File: config.mk
export PLATFORM = ihp-sg13g2
export DESIGN_NAME = instruction_fetch
export DESIGN_NICKNAME = d
export VERILOG_FILES = /design/src/rtl/instruction_fetch.sv
export SDC_FILE = /design/constraint.sdc
export NUM_CORES = 1
export LEC_CHECK = 0
export BUFFER_PORTS_ARGS = -buffer_cell sg13g2_buf_2
export CAP_MARGIN = 20
export CORE_UTILIZATION = 50
export CTS_BUF_LIST = sg13g2_buf_8
export DETAILED_ROUTE_END_ITERATION = 12
export PLACE_DENSITY = 0.82
export SETUP_SLACK_MARGIN = 0.4
export SLEW_MARGIN = 20
export SYNTH_ARGS = -nofsm -noshare
export SYNTH_HDL_FRONTEND = slang
export SYNTH_SLANG_ARGS = --single-unit
File: constraint.sdc
create_clock -name clk -period 2.5 [get_ports clk]
set_input_delay 0.375 -clock clk [delete_from_list [all_inputs] [get_ports clk]]
set_output_delay 0.375 -clock clk [all_outputs]
set_load 0.02 [all_outputs]
File: src/rtl/instruction_fetch.sv
// instruction_fetch: PC register and IF/ID capture with stall, redirect bubble and halt.
// Define FETCH_ALIGN_CHECK_EN to add the sticky fetch_misaligned flag that halts fetch on a misaligned PC.
module instruction_fetch #(
  parameter logic [31:0] RESET_PC = 32'h0000_0000,
  parameter logic [31:0] PC_STEP  = 32'd4
) (
  input  logic        clk,
  input  logic        reset_n,
  output logic [31:0] instruction_address,
  input  logic [31:0] instruction,
  input  logic        stall,
  input  logic        redirect_valid,
  input  logic [31:0] redirect_target,
  input  logic        halt_req,
  output logic        ifid_valid,
  output logic [31:0] ifid_instruction,
  output logic [31:0] ifid_pc,
  output logic [31:0] ifid_pc_plus4,
`ifdef FETCH_ALIGN_CHECK_EN
  output logic        fetch_misaligned,
`endif
  output logic [1:0]  fetch_state
);
  typedef enum logic [1:0] {BOOT = 2'b00, RUN = 2'b01, HALTED = 2'b10} state_e;
  state_e      state_q;
  logic [31:0] pc_q, pc_step_d, ifid_ins_q, ifid_pc_q, ifid_pc4_q;
  logic        ifid_valid_q;
`ifdef FETCH_ALIGN_CHECK_EN
  logic        misaligned_q;
  assign fetch_misaligned = misaligned_q;
`endif
  assign pc_step_d           = pc_q + PC_STEP;
  assign instruction_address = pc_q;
  assign ifid_valid          = ifid_valid_q;
  assign ifid_instruction    = ifid_ins_q;
  assign ifid_pc             = ifid_pc_q;
  assign ifid_pc_plus4       = ifid_pc4_q;
  assign fetch_state         = state_q;
  always_ff @(posedge clk or negedge reset_n) begin
    if (!reset_n) begin
      state_q      <= BOOT;
      pc_q         <= RESET_PC;
      ifid_valid_q <= 1'b0;
      ifid_ins_q   <= '0;
      ifid_pc_q    <= '0;
      ifid_pc4_q   <= '0;
`ifdef FETCH_ALIGN_CHECK_EN
      misaligned_q <= 1'b0;
`endif
    end else begin
      case (state_q)
        BOOT: state_q <= RUN;
        RUN: begin
          if (redirect_valid) begin
            pc_q         <= redirect_target;
            ifid_valid_q <= 1'b0;
          end else if (!stall) begin
`ifdef FETCH_ALIGN_CHECK_EN
            if (misaligned_q || pc_q[1:0] != 2'b00) begin
              misaligned_q <= 1'b1;
              ifid_valid_q <= 1'b0;
              state_q      <= HALTED;
            end else
`endif
            begin
              ifid_ins_q   <= instruction;
              ifid_pc_q    <= pc_q;
              ifid_pc4_q   <= pc_step_d;
              ifid_valid_q <= 1'b1;
              if (halt_req) state_q <= HALTED;
              else pc_q <= pc_step_d;
            end
          end
        end
        HALTED: begin
          // a stalled decode keeps the last captured instruction until it drains
          if (redirect_valid) begin
            pc_q         <= redirect_target;
            state_q      <= RUN;
            ifid_valid_q <= 1'b0;
          end else if (!stall) ifid_valid_q <= 1'b0;
        end
        default: state_q <= BOOT;
      endcase
    end
  end
endmodule

File: ihp-sg13g2_excerpts/config.mk
# Excerpt of ihp-sg13g2/config.mk
# A value set with ?= is a default, which the design's own settings replace.
export DONT_USE_CELLS += \
sg13g2_lgcp_1 \
sg13g2_sighold \
sg13g2_slgcp_1 \
sg13g2_dfrbp_2
export IO_PLACER_V ?= Metal2
export IO_PLACER_H ?= Metal3
export MIN_ROUTING_LAYER    ?= Metal2
export MAX_ROUTING_LAYER    ?= Metal5
File: ihp-sg13g2_excerpts/tech.lef
# Excerpt of ihp-sg13g2/lef/sg13g2_tech.lef
LAYER Metal2
  TYPE ROUTING ;
  DIRECTION VERTICAL ;
  PITCH 0.48 ;
  WIDTH 0.20 ;
END Metal2
LAYER Metal3
  TYPE ROUTING ;
  DIRECTION HORIZONTAL ;
  PITCH 0.42 ;
  WIDTH 0.20 ;
END Metal3
LAYER Metal4
  TYPE ROUTING ;
  DIRECTION VERTICAL ;
  PITCH 0.48 ;
  WIDTH 0.20 ;
END Metal4
LAYER Metal5
  TYPE ROUTING ;
  DIRECTION HORIZONTAL ;
  PITCH 0.42 ;
  WIDTH 0.20 ;
END Metal5
# Excerpt of ihp-sg13g2/lef/sg13g2_stdcell.lef
SITE CoreSite
  CLASS CORE ;
  SIZE 0.48 BY 3.78 ;
END CoreSite
File: ihp-sg13g2_excerpts/setRC.tcl
# Excerpt of ihp-sg13g2/setRC.tcl
# kohm/um and pF/um, for estimates until the routed wires are extracted.
set_layer_rc -layer Metal2 -resistance 2.53519E-03 -capacitance 1.69121E-04
set_layer_rc -layer Metal3 -resistance 1.54329E-03 -capacitance 1.82832E-04
set_layer_rc -layer Metal4 -resistance 6.31424E-04 -capacitance 1.66454E-04
set_layer_rc -layer Metal5 -resistance 6.84051E-04 -capacitance 8.57431E-05
set_wire_rc -signal -resistance 2.07259E-03 -capacitance 1.73072E-04
set_wire_rc -clock -resistance 2.48603E-03 -capacitance 1.44812E-04
File: ihp-sg13g2_excerpts/cells.lib
/* An excerpt, not the whole library; the values are those that the flow read. It holds, for a
   selection of cell families, the type with the most instances after synthesis of run 1. It also
   covers part of the worst setup path after layout of run 1. Delay tables are given for some arcs
   of that path, cut to the rows and columns near its slews and loads. Where several tables fit an
   arc's edges, the slowest sets its delay; tables that set no delay on this path are left out.
   Further tables are examples, with their first few index points only. Other cells, attributes and
   tables are omitted. */
/* ihp-sg13g2/lib/sg13g2_stdcell_typ_1p20V_25C.lib */
library (sg13g2_stdcell_typ_1p20V_25C) {
  delay_model : table_lookup;
  capacitive_load_unit (1,pf);
  leakage_power_unit : "1pW";
  time_unit : "1ns";
  voltage_unit : "1V";
  nom_temperature : 25;
  nom_voltage : 1.2;
  operating_conditions (sg13g2_stdcell_typ_1p20V_25C) {
    process : 1;
    temperature : 25;
    voltage : 1.2;
  }
  power_lut_template (POWER_7x7ds1) {
    variable_1 : input_transition_time;
    variable_2 : total_output_net_capacitance;
  }
  lu_table_template (TIMING_DELAY_7x7ds1) {
    variable_1 : input_net_transition;
    variable_2 : total_output_net_capacitance;
  }
  power_lut_template (passive_POWER_7x1ds1) {
    variable_1 : input_transition_time;
  }
  cell (sg13g2_a21oi_1) {
    area : 9.072;
    cell_leakage_power : 114.477;
    pin (Y) {
      direction : "output";
      function : "!((A1*A2)+B1)";
    }
    pin (A1) {
      direction : "input";
      capacitance : 0.00301392;
    }
    pin (A2) {
      direction : "input";
      capacitance : 0.00304949;
    }
    pin (B1) {
      direction : "input";
      capacitance : 0.00287829;
    }
  }
  cell (sg13g2_a22oi_1) {
    area : 10.8486;
    pin (Y) {
      direction : "output";
      function : "!((A1*A2)+(B1*B2))";
      timing () {
        related_pin : "A2";
        timing_sense : negative_unate;
        timing_type : combinational;
        when : "(A1 * B1)";
        cell_rise (TIMING_DELAY_7x7ds1) {
          index_1 ("0.0186, 0.0966");
          index_2 ("0.001, 0.0234");
          values ( \
            "0.0613914, 0.19217", \
            "0.0914372, 0.225951" \
          );
        }
      }
    }
    pin (A1) {
      direction : "input";
      capacitance : 0.00310361;
    }
    pin (A2) {
      direction : "input";
      capacitance : 0.00309569;
    }
    pin (B1) {
      direction : "input";
      capacitance : 0.00303787;
    }
    pin (B2) {
      direction : "input";
      capacitance : 0.00301539;
    }
  }
  cell (sg13g2_buf_1) {
    area : 7.2576;
    cell_leakage_power : 110.317;
    pin (X) {
      direction : "output";
      function : "A";
      timing () {
        related_pin : "A";
        timing_sense : positive_unate;
        timing_type : combinational;
        cell_rise (TIMING_DELAY_7x7ds1) {
          index_1 ("0.3294, 0.6408");
          index_2 ("0.001, 0.0234, 0.039, 0.0648");
          values ( \
            "0.132908, 0.202704, 0.246186, 0.317797", \
            "0.172056, 0.249008, 0.292117, 0.363637" \
          );
        }
      }
    }
    pin (A) {
      direction : "input";
      capacitance : 0.00226339;
    }
  }
  cell (sg13g2_dfrbpq_1) {
    area : 48.9888;
    cell_leakage_power : 510.516;
    pin (Q) {
      direction : "output";
      function : "IQ";
      timing () {
        related_pin : "CLK";
        timing_sense : non_unate;
        timing_type : rising_edge;
        cell_rise (TIMING_DELAY_7x7ds1) {
          index_1 ("0.0186, 0.0966, 0.174");
          index_2 ("0.039, 0.0648");
          values ( \
            "0.264872, 0.336742", \
            "0.303134, 0.374646", \
            "0.328671, 0.400172" \
          );
        }
      }
    }
    pin (CLK) {
      direction : "input";
      capacitance : 0.00276968;
      internal_power () {
        rise_power (passive_POWER_7x1ds1) {
          index_1 ("0.0186, 0.0966");
          values ( \
            "0.0110468, 0.0106605" \
          );
        }
      }
    }
    pin (D) {
      direction : "input";
      capacitance : 0.00141962;
    }
    pin (RESET_B) {
      direction : "input";
      capacitance : 0.00508666;
    }
    ff (IQ,IQN) {
      clear : "RESET_B'";
      clocked_on : "CLK";
      next_state : "D";
    }
  }
  cell (sg13g2_mux2_1) {
    area : 18.144;
    cell_leakage_power : 246.339;
    pin (X) {
      direction : "output";
      function : "(!S*A0)+(S*A1)";
      internal_power () {
        related_pin : "S";
        rise_power (POWER_7x7ds1) {
          index_1 ("0.0186, 0.0966");
          index_2 ("0.001, 0.0234");
          values ( \
            "0.00907677, 0.00945737", \
            "0.00898543, 0.00934673" \
          );
        }
      }
    }
    pin (A0) {
      direction : "input";
      capacitance : 0.00278055;
    }
    pin (A1) {
      direction : "input";
      capacitance : 0.00288461;
    }
    pin (S) {
      direction : "input";
      capacitance : 0.00505031;
    }
  }
  cell (sg13g2_nand4_1) {
    area : 10.8864;
    pin (Y) {
      direction : "output";
      function : "!(A*B*C*D)";
      timing () {
        related_pin : "C";
        timing_sense : negative_unate;
        timing_type : combinational;
        cell_fall (TIMING_DELAY_7x7ds1) {
          index_1 ("0.0966, 0.174");
          index_2 ("0.001, 0.0234, 0.039");
          values ( \
            "0.10484, 0.287102, 0.410026", \
            "0.122763, 0.31317, 0.436788" \
          );
        }
      }
    }
    pin (A) {
      direction : "input";
      capacitance : 0.00287103;
    }
    pin (B) {
      direction : "input";
      capacitance : 0.00301034;
    }
    pin (C) {
      direction : "input";
      capacitance : 0.00302907;
    }
    pin (D) {
      direction : "input";
      capacitance : 0.00299934;
    }
  }
  cell (sg13g2_o21ai_1) {
    area : 9.072;
    cell_leakage_power : 126.64;
    pin (Y) {
      direction : "output";
      function : "!((A1+A2)*B1)";
    }
    pin (A1) {
      direction : "input";
      capacitance : 0.00337155;
    }
    pin (A2) {
      direction : "input";
      capacitance : 0.0033406;
    }
    pin (B1) {
      direction : "input";
      capacitance : 0.00320963;
    }
  }
}
* Cells and area after synthesis of run 1, for the excerpt's cell types *
instances and area
  cell type                      count  total area (µm²)
  dfrbpq_1                       129    6,319.6
  mux2_1                         68     1,233.8
  buf_1                          47     341.1
  a21oi_1                        44     399.2
  o21ai_1                        39     353.8
  nand4_1                        24     261.3
  a22oi_1                        18     195.3
  types not in the excerpt (22)  209    2,088.4
  all cells                      578    11,192.4

* Cell delays on the worst setup path of the routed design of run 1 *
Loads are pin plus wire capacitance. Wire resistance can move a delay away from a plain table lookup.

launch
  kind = register to register
  launch clock arrival = 0.2924 ns

arc by arc
  cell type  timing arc  transitions   input wire delay (ns)  slew at the input (ns)  fanout  load capacitance (pF)  cell delay (ns)  output arrival (ns)
  dfrbpq_1   CLK to Q    rise to rise  0.0000                 0.0223                  8       0.0394                 0.2675           0.5599
  nand4_1    C to Y      rise to fall  0.0006                 0.1648                  5       0.0289                 0.3530           0.9136
  nor4_2     C to Y      fall to rise  0.0005                 0.3415                  6       0.0308                 0.3596           1.2737
  buf_1      A to X      rise to rise  0.0005                 0.3304                  8       0.0379                 0.2427           1.5169
  nand4_1    A to Y      rise to fall  0.0010                 0.1609                  5       0.0230                 0.2934           1.8113
  a21o_1     A1 to X     fall to fall  0.0002                 0.2838                  1       0.0080                 0.1841           1.9956
  a22oi_1    A2 to Y     fall to rise  0.0001                 0.0448                  1       0.0036                 0.0868           2.0825

end of the path
  data arrival time = 2.0826 ns
  data required time = 2.6651 ns
  setup slack = 0.5826 ns

==> impl_metrics.tcl, run 1 <==
set metrics [dict create \
    nWellTaps 0 \
    relSlewSlack_pct 84.0 \
    power.leakage_nw 600 \
    placed_cell_area_sq_um 13000 \
    grt.overflow.total 0 \
    cts.sink_count 129 \
    htree_levels 5 \
    crit_required_ns 2.67 \
    layout_min_cycle_time_ns 1.92 \
    arrival_ns 2.08 \
    syn_nets 647 \
    total_power_mw 7.52 \
    antenna_found_initial 0 \
    port_buffers 199 \
    synth.avg_cell_area_sq_um 19.4 \
    worstSkewPairLatency_ns 0.30 \
    wl_um 26500 \
    ctsHoldBuffers 0 \
    setup.worst_path.start_class "register" \
    drv_fanout 1 \
    grt_pass1_vias 5363 \
    dieArea_sq_um 34100 \
    slew_violations 0 \
    drtIter0Drc 389 \
    synth_seq_cells 129 \
    detail-route-antenna-nets 0 \
    start_util_pct 50.9 \
    fin_hold_ws_ns 0.232 \
    yosys_warnings 1 \
    maxClockFrequency_mhz 522 \
    gp_congestion 0.531 \
    antenna_cells 0 \
    grt_max_degree 17 \
    ys_seq_area_share_pct 56.5 \
    yosys-top-cells-area "dfrbpq_1 56%, mux2_1 11%, a21oi_1 3.6%, o21ai_1 3.2%, buf_1 3.0%" \
    violations "max-fanout violations" \
    post-route-cell-area_sq_um 14200 \
    rsz0062_at_grt "no" \
    cts_resized 0 \
    max-cap-violations 0 \
    hold_viol 0 \
    firstDrtPassIters 4 \
    synthToLayoutAreaGrowth_pct 26.8 \
    dieWidth_um 185 \
    fin_util_pct 64.5 \
    ys_types 29 \
    synth_area_leader_cell "dfrbpq_1" \
    ir_worst_vdd_mv 7.56 \
    worstSetupPathType "reg2reg" \
    power_density_nw_per_um2 530 \
    track_usage_pct 10.3 \
    synth_top_cell_area_share_pct 56.5 \
    clock_path_buffers 3 \
    ios 200 \
    cp_max_fo 8 \
    period_share_pct 76.7 \
    postSynthCellCount 578 \
    finalSetupViolations 0 \
    cp-end-kind "register" \
    fin_skew_ns 0.00878 \
    cts_tree "done" \
    routedWlPerCell_um 31.3 \
    hp-class "in2reg" \
    hpwl_um 20300 \
    run_status "finished with violations" \
    cts_buffers 49 \
    drive_above_1_share_pct 30.7 \
    grt_pass1_wl_um 40000 \
    cts_setup_buffers 0 \
    via_per_inst 6.23 \
    die_h_um 185 \
    tightest_slew_ns 0.401 \
    rows 39 \
    root_buffer "buf_8" \
    cts.clk_slew.worst_paths_ns 0.02 \
    vias 5267 \
    syn_area_sq_um 11200 \
    core_area_sq_um 22000 \
    finalSetupTns_ns 0 \
    drc 0 \
    final_nets 916 \
]
[state kept, by name, summed over array words and instances, names as in the netlist]
name	count
ifid_instruction	32
ifid_pc_plus4	30
ifid_valid	1
instruction_address	32
fetch_state	2
ifid_pc	32
[stage by stage]
stage	instances	worst slack, ns
finish	846	0.583
global route	846	0.468
CTS	846	0.607
detailed placement	796	0.646
global placement	796	0.733
floorplan	578	1.06
[path summary, 6_finish.rpt]
kind / start / to / slack, ns / cells after the start
max: instruction_address[6] / instruction_address[29] / 0.58 / 6
min: redirect_valid / fetch_state[1] / 0.23 / 2
max reg2reg: instruction_address[6] / instruction_address[29] / 0.58 / 6
min reg2reg: ifid_pc_plus4[4] / ifid_pc_plus4[4] / 0.30 / 2
max in group asynchronous: reset_n / ifid_pc_plus4[15] / 1.38 / 4
min in group asynchronous: reset_n / ifid_pc_plus4[6] / 0.32 / 1
[Yosys cell counts, drive strengths merged]
| master | instances |
|---|---|
| dfrbpq | 129 |
| mux2 | 68 |
| buf | 62 |
| a21oi | 44 |
| o21ai | 39 |
| nor2 | 38 |
| nand2 | 29 |
| nand4 | 24 |
| inv | 21 |
| nand3 | 21 |
| a22oi | 18 |
| xnor2 | 17 |
| xor2 | 12 |
| a21o | 10 |
| and2 | 10 |
| nand2b | 10 |
| nor3 | 8 |
| or4 | 5 |
| and3 | 3 |
| and4 | 3 |
| nor4 | 3 |
| or2 | 2 |
| nand3b | 1 |
| nor2b | 1 |
[layer usage]
layer / up-vias / wire, um / track usage (%) / share of wire [%]
Metal1: 2636 / - / - / -
Metal2: 2488 / 13600 / 25.9 / 51
Metal3: 143 / 12100 / 16.0 / 46
Metal4: 0 / 826 / 0.184 / 3.1
Metal5: - / 0 / 0 / 0
[worst max-delay path, cell delays in order (launching register included)]
cell and delay, ns:
dfrbpq_1 0.27, nand4_1 0.35, nor4_2 0.36, buf_1 0.24
nand4_1 0.29, a21o_1 0.18, a22oi_1 0.09
[cell usage in the layout, fill, tap and decap left out]
| cell | count |
|---|---|
| a21oi_1 | 44 |
| or4_1 | 5 |
| nand3b_1 | 1 |
| nand3_1 | 21 |
| and2_1 | 10 |
| nor3_1 | 7 |
| xor2_1 | 12 |
| buf_8 | 49 |
| nor4_1 | 1 |
| mux2_1 | 68 |
| or2_1 | 2 |
| a21o_1 | 10 |
| nand2b_1 | 10 |
| dfrbpq_1 | 129 |
| inv_1 | 22 |
| buf_4 | 1 |
| nor2_1 | 38 |
| and4_1 | 3 |
| nand2_1 | 29 |
| nor3_2 | 1 |
| and3_1 | 3 |
| xnor2_1 | 17 |
| nand4_1 | 24 |
| a22oi_1 | 18 |
| nor2b_1 | 1 |
| buf_1 | 72 |
| buf_2 | 207 |
| nor4_2 | 2 |
| o21ai_1 | 39 |
[cell type report]
cell class                      instances  area [sq um]
Timing Repair Buffer                  280          2410
Multi-Input combinational cell        366          4180
Fill cell                            1050          7820
Clock buffer                           49          1160
Sequential cell                       129          6320
Clock inverter                          1          5.44
Inverter                               21           114
[cells by family after synthesis]
group | Yosys count | synth area share, %
buffers and inverters | 83 | 6.21
AND/OR/NAND/NOR | 158 | 12.9
AO/OA/AOI/OAI | 111 | 9.61
flip-flops | 129 | 56.5
XOR/XNOR | 29 | 3.76
multiplexers | 68 | 11.0
[power by group]
part / switching (mW) / total, mW / internal (mW)
Sequential: 0.299 / 3.81 / 3.51
Combinational: 0.898 / 1.58 / 0.679
Clock: 0.705 / 2.14 / 1.43
Note: power is estimated with default switching activity, not from simulation.
==> run 2: changes to the inputs <==
--- a/config.mk
+++ b/config.mk
@@ -5,12 +5,13 @@
 export SDC_FILE = /design/constraint.sdc
 export NUM_CORES = 1
 export LEC_CHECK = 0
+export ABC_AREA = 1
 export BUFFER_PORTS_ARGS = -buffer_cell sg13g2_buf_2
 export CAP_MARGIN = 20
-export CORE_UTILIZATION = 50
+export CORE_UTILIZATION = 48
 export CTS_BUF_LIST = sg13g2_buf_8
 export DETAILED_ROUTE_END_ITERATION = 12
-export PLACE_DENSITY = 0.82
+export PLACE_DENSITY = 0.83
 export SETUP_SLACK_MARGIN = 0.4
 export SLEW_MARGIN = 20
 export SYNTH_ARGS = -nofsm -noshare
==> constraint.sdc (replaced) <==
create_clock -name clk -period 1.58 [get_ports clk]
set_input_delay 0.237 -clock clk [delete_from_list [all_inputs] [get_ports clk]]
set_output_delay 0.237 -clock clk [all_outputs]
set_load 0.02 [all_outputs]
==> run 2 against run 1 <==
  * The run ends with max-fanout violations, negative setup slack unresolved
  * Global-route usage rose by 0.32 points
  * Core utilization rose by 5.0 points
  * First-iteration DRC count rose by 5.4%
  * Area after synthesis fell by 7.4%
  * Register-to-register slack got worse by 1.3 ns
  * Non-clock buffer count rose by 72
  * Sequential cell count did not move
  * Largest power group unchanged
  * Highest routed layer is now Metal5
==> impl_metrics.tcl, run 2 <==
set metrics [dict create \
    dpl.cell_count 813 \
    drtIter0Drc 410 \
    layout_min_cycle_time_ns 2.25 \
    worstPathCellList "nand3_1 > nor3_2 > nand4_1 > nor3_2 > nand4_1 > nor3_2 > nand4_1 > buf_1 > buf_2 > buf_2 > buf_1 > buf_1 > buf_1 > buf_1 > buf_2 > xnor2_1 > buf_1 > mux2_1" \
    period_share_pct 142 \
    dieArea_sq_um 33100 \
    start_util_pct 49.3 \
    synth_area_leader_cell "dfrbpq_1" \
    grt.overflow.total 0 \
    ff2ff_setup_slack_ns -0.67 \
    root_buffer "buf_8" \
    finalSetupTns_ns -13.12 \
    antenna_found_initial 0 \
    ys_types 24 \
    slowest_stage "dfrbpq_2" \
    synth_most_common_cell "dfrbpq_1" \
    fin_skew_ns 0.00983 \
    drv_fanout 1 \
    cp_max_fo 3 \
    syn_nets 604 \
    antenna_cells 0 \
    via_per_inst 5.97 \
    synth_top_cell_area_share_pct 61.0 \
    syn_area_sq_um 10400 \
    clock_path_buffers 3 \
    maxClockFrequency_mhz 445 \
    slew_violations 0 \
    power_density_nw_per_um2 827 \
    hold_path_depth 2 \
    track_usage_pct 10.6 \
    dieWidth_um 182 \
    grt_pass1_wl_um 39600 \
    fin_cells 905 \
    vias 5405 \
    nWellTaps 0 \
    ys_seq_area_share_pct 61.0 \
    grt_pass1_vias 5423 \
    setup_ws_ns -0.668 \
    synth_xor_area_share_pct 2.66 \
    worstSetupPathType "reg2reg" \
    final_cell_mix "225 x buf_2, 124 x dfrbpq_1, 110 x buf_1, 70 x o21ai_1, 59 x buf_8" \
    final_common_cell "buf_2" \
    drive_above_1_share_pct 37.9 \
    firstDrtPassIters 5 \
    wl_um 27300 \
    hp-class "in2reg" \
    routedWlPerCell_um 30.2 \
    htree_levels 5 \
    setup.worst_path.start_class "register" \
    grt_max_degree 17 \
    synthMuxAreaShare_pct 9.98 \
    hpwl_um 19800 \
    synth-compound-area-share_pct 11.2 \
    drc 0 \
    arrival_ns 2.42 \
    detail-route-antenna-nets 0 \
    fill_cells 930 \
    synth_comb_area_leader "compound AO/OA/AOI/OAI gates" \
    final_nets 975 \
    fin_util_pct 69.5 \
    cp-end-kind "register" \
    reg2reg_depth 18 \
    relSlewSlack_pct 90.3 \
    gp_congestion 0.550 \
    total_power_mw 12.1 \
    run_status "finished with violations" \
    cts_buffers 49 \
    die_h_um 182 \
    ir_worst_vdd_mv 14.2 \
    violations "max-fanout violations, negative setup slack" \
    synthSimpleGateAreaFrac_pct 9.39 \
    rows 38 \
    synth_seq_cells 129 \
    rsz0062_at_grt "yes" \
    crit_required_ns 1.76 \
    fin_hold_ws_ns 0.136 \
    finalSetupViolations 32 \
    cts.clk_slew.worst_paths_ns 0.03 \
    max-cap-violations 0 \
    hold_viol 0 \
    worstSkewPairLatency_ns 0.30 \
    cts.sink_count 129 \
    yosys_warnings 1 \
    ios 200 \
    crit_path_frequent_cell "buf_1" \
    synthToLayoutAreaGrowth_pct 41.0 \
    power.leakage_nw 530 \
    ys.flop_type "dfrbpq_1" \
    cpPeakStageDelay_ns 0.20 \
    tightest_slew_ns 0.244 \
    synth.avg_cell_area_sq_um 19.4 \
    port_buffers 199 \
    synth_common_cells "129 x dfrbpq_1, 70 x o21ai_1, 57 x inv_1, 57 x mux2_1" \
    ctsHoldBuffers 0 \
    yosys-top-cells-area "dfrbpq_1 61%, mux2_1 10%, o21ai_1 6.1%, a21oi_1 3.9%, nand2_1 3.2%" \
    postSynthCellCount 535 \
    core_area_sq_um 21000 \
    cts_tree "done" \
]
## run 2: routing by layer
layer | global-route usage (%) | up-vias | routed length [um]
Metal1 | - | 2640 | -
Metal2 | 28.3 | 2547 | 14800
Metal3 | 15.1 | 214 | 11000
Metal4 | 0.462 | 4 | 1550
Metal5 | 0 | - | 21
## run 2: worst max-delay path, delay by kind of cell, from the launching register on
family	cells	cell delay, ns
xor+xnor	1	0.12
simple gates	7	1.03
flops	1	0.20
mux	1	0.11
buf+inv	9	0.67
## run 2: layout make-up
cell class                      count  area (sq um)  area share, %
Inverter                           59           336           2.30
Timing Repair Buffer              352          3210           22.0
Multi-Input combinational cell    315          3580           24.5
Clock buffer                       49          1160           7.91
Clock inverter                      1          5.44         0.0373
Sequential cell                   129          6330           43.3
## run 2: per-stage QoR
step | instance area, sq um | setup slack, ns
3_5_place_dp | 12800 | -0.583
5_1_grt | 14600 | -0.812
6_report | 14600 | -0.668
3_3_place_gp | 12800 | -0.468
4_1_cts | 14200 | -0.548
2_1_floorplan | 10400 | -0.724
## run 2: path summary, 6_finish.rpt
path | from | end
worst min-delay path | instruction[3] | ifid_instruction[3]
min in group asynchronous | reset_n | ifid_pc[14]
worst max-delay path | instruction_address[3] | ifid_pc_plus4[20]
worst min register to register | ifid_pc[20] | ifid_pc[20]
worst max register to register | instruction_address[3] | ifid_pc_plus4[20]
max in group asynchronous | reset_n | ifid_pc[12]
## run 2: power by group
part	internal, mW	total [mW]	switching, mW
sequential	5.59	5.99	0.398
clock	2.26	3.34	1.08
combinational	1.15	2.74	1.59
total	9.01	12.1	3.07
## run 2: timing repair
| item | CTS | global route |
|---|---|---|
| gates resized for setup | 29 | 51 |
| pin swaps | 8 | 22 |
| endpoints found under the setup margin | 120 | 88 |
| setup buffers | 22 | 20 |
## run 2: cell families (layout without fill, tap and decap cells)
family,count (synthesis),count (layout)
simple gates,114,114
flops,129,129
compound gates,125,125
xor+xnor,19,19
mux,57,57
buf+inv,91,461
==> run 3: changes to the inputs <==
--- a/config.mk
+++ b/config.mk
@@ -8,6 +8,7 @@
 export ABC_AREA = 1
 export BUFFER_PORTS_ARGS = -buffer_cell sg13g2_buf_2
 export CAP_MARGIN = 20
+export CORE_ASPECT_RATIO = 0.75
 export CORE_UTILIZATION = 48
 export CTS_BUF_LIST = sg13g2_buf_8
 export DETAILED_ROUTE_END_ITERATION = 12
==> run 3 against run 2 <==
  * Routed wire length shrank 2.8%
  * Sequential share of layout area is essentially flat
  * Via count shrank 2.7%
  * Die area grew 0.32%
  * First-iteration DRC count shrank 29%
  * Clock skew grew 0.0026 ns
  * Register-to-register slack is essentially flat
  * The run still ends with max-fanout violations, negative setup slack unresolved
  * Sequential power is essentially flat
  * Critical endpoint is now instruction_address[31]
  * Critical path depth shrank 3
  * Cell area is essentially flat
  * Core utilization shrank 0.10 points
  * Maximum frequency is essentially flat
==> impl_metrics.tcl, run 3 (synthesized netlist as in run 2, its figures left out) <==
set metrics [dict create \
    htree_levels 5 \
    regToRegEndpoint "instruction_address[31]" \
    port_buffers 199 \
    maxClockFrequency_mhz 444 \
    cts_tree "done" \
    placed_cell_area_sq_um 12800 \
    final_nets 988 \
    fin_util_pct 69.4 \
    layout_min_cycle_time_ns 2.25 \
    grt.overflow.total 0 \
    grt_pass1_vias 5584 \
    combPwrFrac_pct 22.7 \
    p_sw_mw 3.03 \
    dpl.cell_count 811 \
    timing.rr.start "instruction_address[4]" \
    dieWidth_um 205 \
    cp-end-kind "register" \
    worstSetupPathType "reg2reg" \
    power.leakage_nw 530 \
    fin_hold_ws_ns 0.134 \
    firstDrtPassIters 5 \
    antenna_found_initial 0 \
    fill_cells 938 \
    run_status "finished with violations" \
    clockPowerShare_pct 27.7 \
    setup.worst_path.start_class "register" \
    slew_violations 0 \
    hold_start "instruction[24]" \
    cts.sink_count 129 \
    via_per_inst 5.72 \
    drtIter0Drc 293 \
    routedWlPerCell_um 28.9 \
    core_area_sq_um 21100 \
    root_buffer "buf_8" \
    cts_buffers 49 \
    synthToLayoutAreaGrowth_pct 41.1 \
    cts.clk_slew.worst_paths_ns 0.02 \
    hold_viol 0 \
    final_common_cell "buf_2" \
    hp-class "in2reg" \
    hpwl_um 20200 \
    p_sw_share_pct 25.2 \
    multiInputGateArea_sq_um 3550 \
    pwr-share-seq_pct 49.7 \
    final_cell_mix "227 x buf_2, 126 x buf_1, 123 x dfrbpq_1, 70 x o21ai_1, 57 x mux2_1" \
    setup_ws_ns -0.670 \
    nWellTaps 0 \
    drc 0 \
    ff2ff_setup_slack_ns -0.67 \
    ctsHoldBuffers 0 \
    drv_fanout 1 \
    dieArea_sq_um 33200 \
    tightest_slew_ns 0.252 \
    finalSetupViolations 34 \
    clock_path_buffers 3 \
    arrival_ns 2.43 \
    worstSkewPairLatency_ns 0.30 \
    post-route-cell-area_sq_um 14600 \
    fin_skew_ns 0.0125 \
    grt_pass1_wl_um 40000 \
    fin_cells 919 \
    start_util_pct 49.2 \
    reg2reg_depth 15 \
    rsz0062_at_grt "yes" \
    hold_path_depth 2 \
    crit_required_ns 1.76 \
    wl_um 26500 \
    period_share_pct 142 \
    antenna_cells 0 \
    drive_above_1_share_pct 36.5 \
    max-cap-violations 0 \
    p_int_mw 9.00 \
    dp_slack_ns -0.571 \
    violations "max-fanout violations, negative setup slack" \
    track_usage_pct 10.6 \
    ir_worst_vdd_mv 9.53 \
    power_density_nw_per_um2 823 \
    vias 5260 \
    detail-route-antenna-nets 0 \
    gp_congestion 0.572 \
    relSlewSlack_pct 90.0 \
    cp_max_fo 4 \
    regArea_sq_um 6330 \
    hold_end "ifid_instruction[24]" \
    rows 33 \
    grt_max_degree 17 \
    ios 200 \
    die_h_um 162 \
]
[run 3: cell count changes in the layout (fill, tap and decap cells not counted), sizes merged]
cell  delta
buf     +13
inv      +1
[run 3: critical path, stage by stage (launching register included)]
cell and delay (ns):
dfrbpq_2 0.18, nand3_1 0.13, nor3_2 0.12, nand4_1 0.19, nor3_2 0.11, nand4_1 0.20, nor3_2 0.15, nand4_1 0.16
nor3_2 0.12, nand4_1 0.17, nor3_2 0.16, nand3_1 0.20, nand2_2 0.06, nand3_1 0.07, nand2_1 0.05, nand2_2 0.04
[run 3: per-stage QoR]
step / power [mW] / setup TNS, ns
after floorplan: 7.29 / -11.83
after global placement: 8.50 / -7.19
after detailed placement: 8.59 / -9.54
after CTS: 12.0 / -12.22
after global routing: 12.5 / -20.03
final: 12.0 / -15.71
[run 3: what timing repair did]
item / CTS / global route
pin swaps: 10 / 15
setup endpoints to repair: 108 / 87
resized for setup: 23 / 43
setup buffers: 42 / 15
hold endpoints to repair: 0 / 0
[run 3: area by class of cell]
cell class | instances | share of cell area [%]
Sequential cell | 129 | 43.3
Multi-Input combinational cell | 315 | 24.3
Timing Repair Buffer | 365 | 22.1
Clock buffer | 49 | 7.91
Inverter | 59 | 2.33
Clock inverter | 2 | 0.0745
[run 3: worst max path at each step]
stage,cells past startpoint,from,end
2_1_floorplan,16,instruction_address[2],instruction_address[30]
4_1_cts,15,instruction_address[4],instruction_address[31]
5_1_grt,14,instruction_address[4],instruction_address[29]
3_5_place_dp,17,instruction_address[2],instruction_address[30]
3_3_place_gp,17,instruction_address[2],instruction_address[30]
6_report,15,instruction_address[4],instruction_address[31]
[run 3: power groups by stage]
stage	Sequential (mW)	Clock, mW	Combinational [mW]
4_1_cts	5.97	3.34	2.68
3_5_place_dp	5.99	0	2.60
5_1_grt	6.05	3.51	2.94
6_report	5.97	3.33	2.73
3_3_place_gp	5.95	0	2.55
2_1_floorplan	6.44	0	0.849
[run 3: layer usage]
layer / global-route usage [%] / routed length [um] / vias up / share of wire [%]
Metal5: 0 / 0 / - / 0
Metal1: - / - / 2670 / -
Metal2: 24.9 / 13000 / 2450 / 49
Metal4: 0.163 / 747 / 0 / 2.8
Metal3: 18.1 / 12700 / 140 / 48
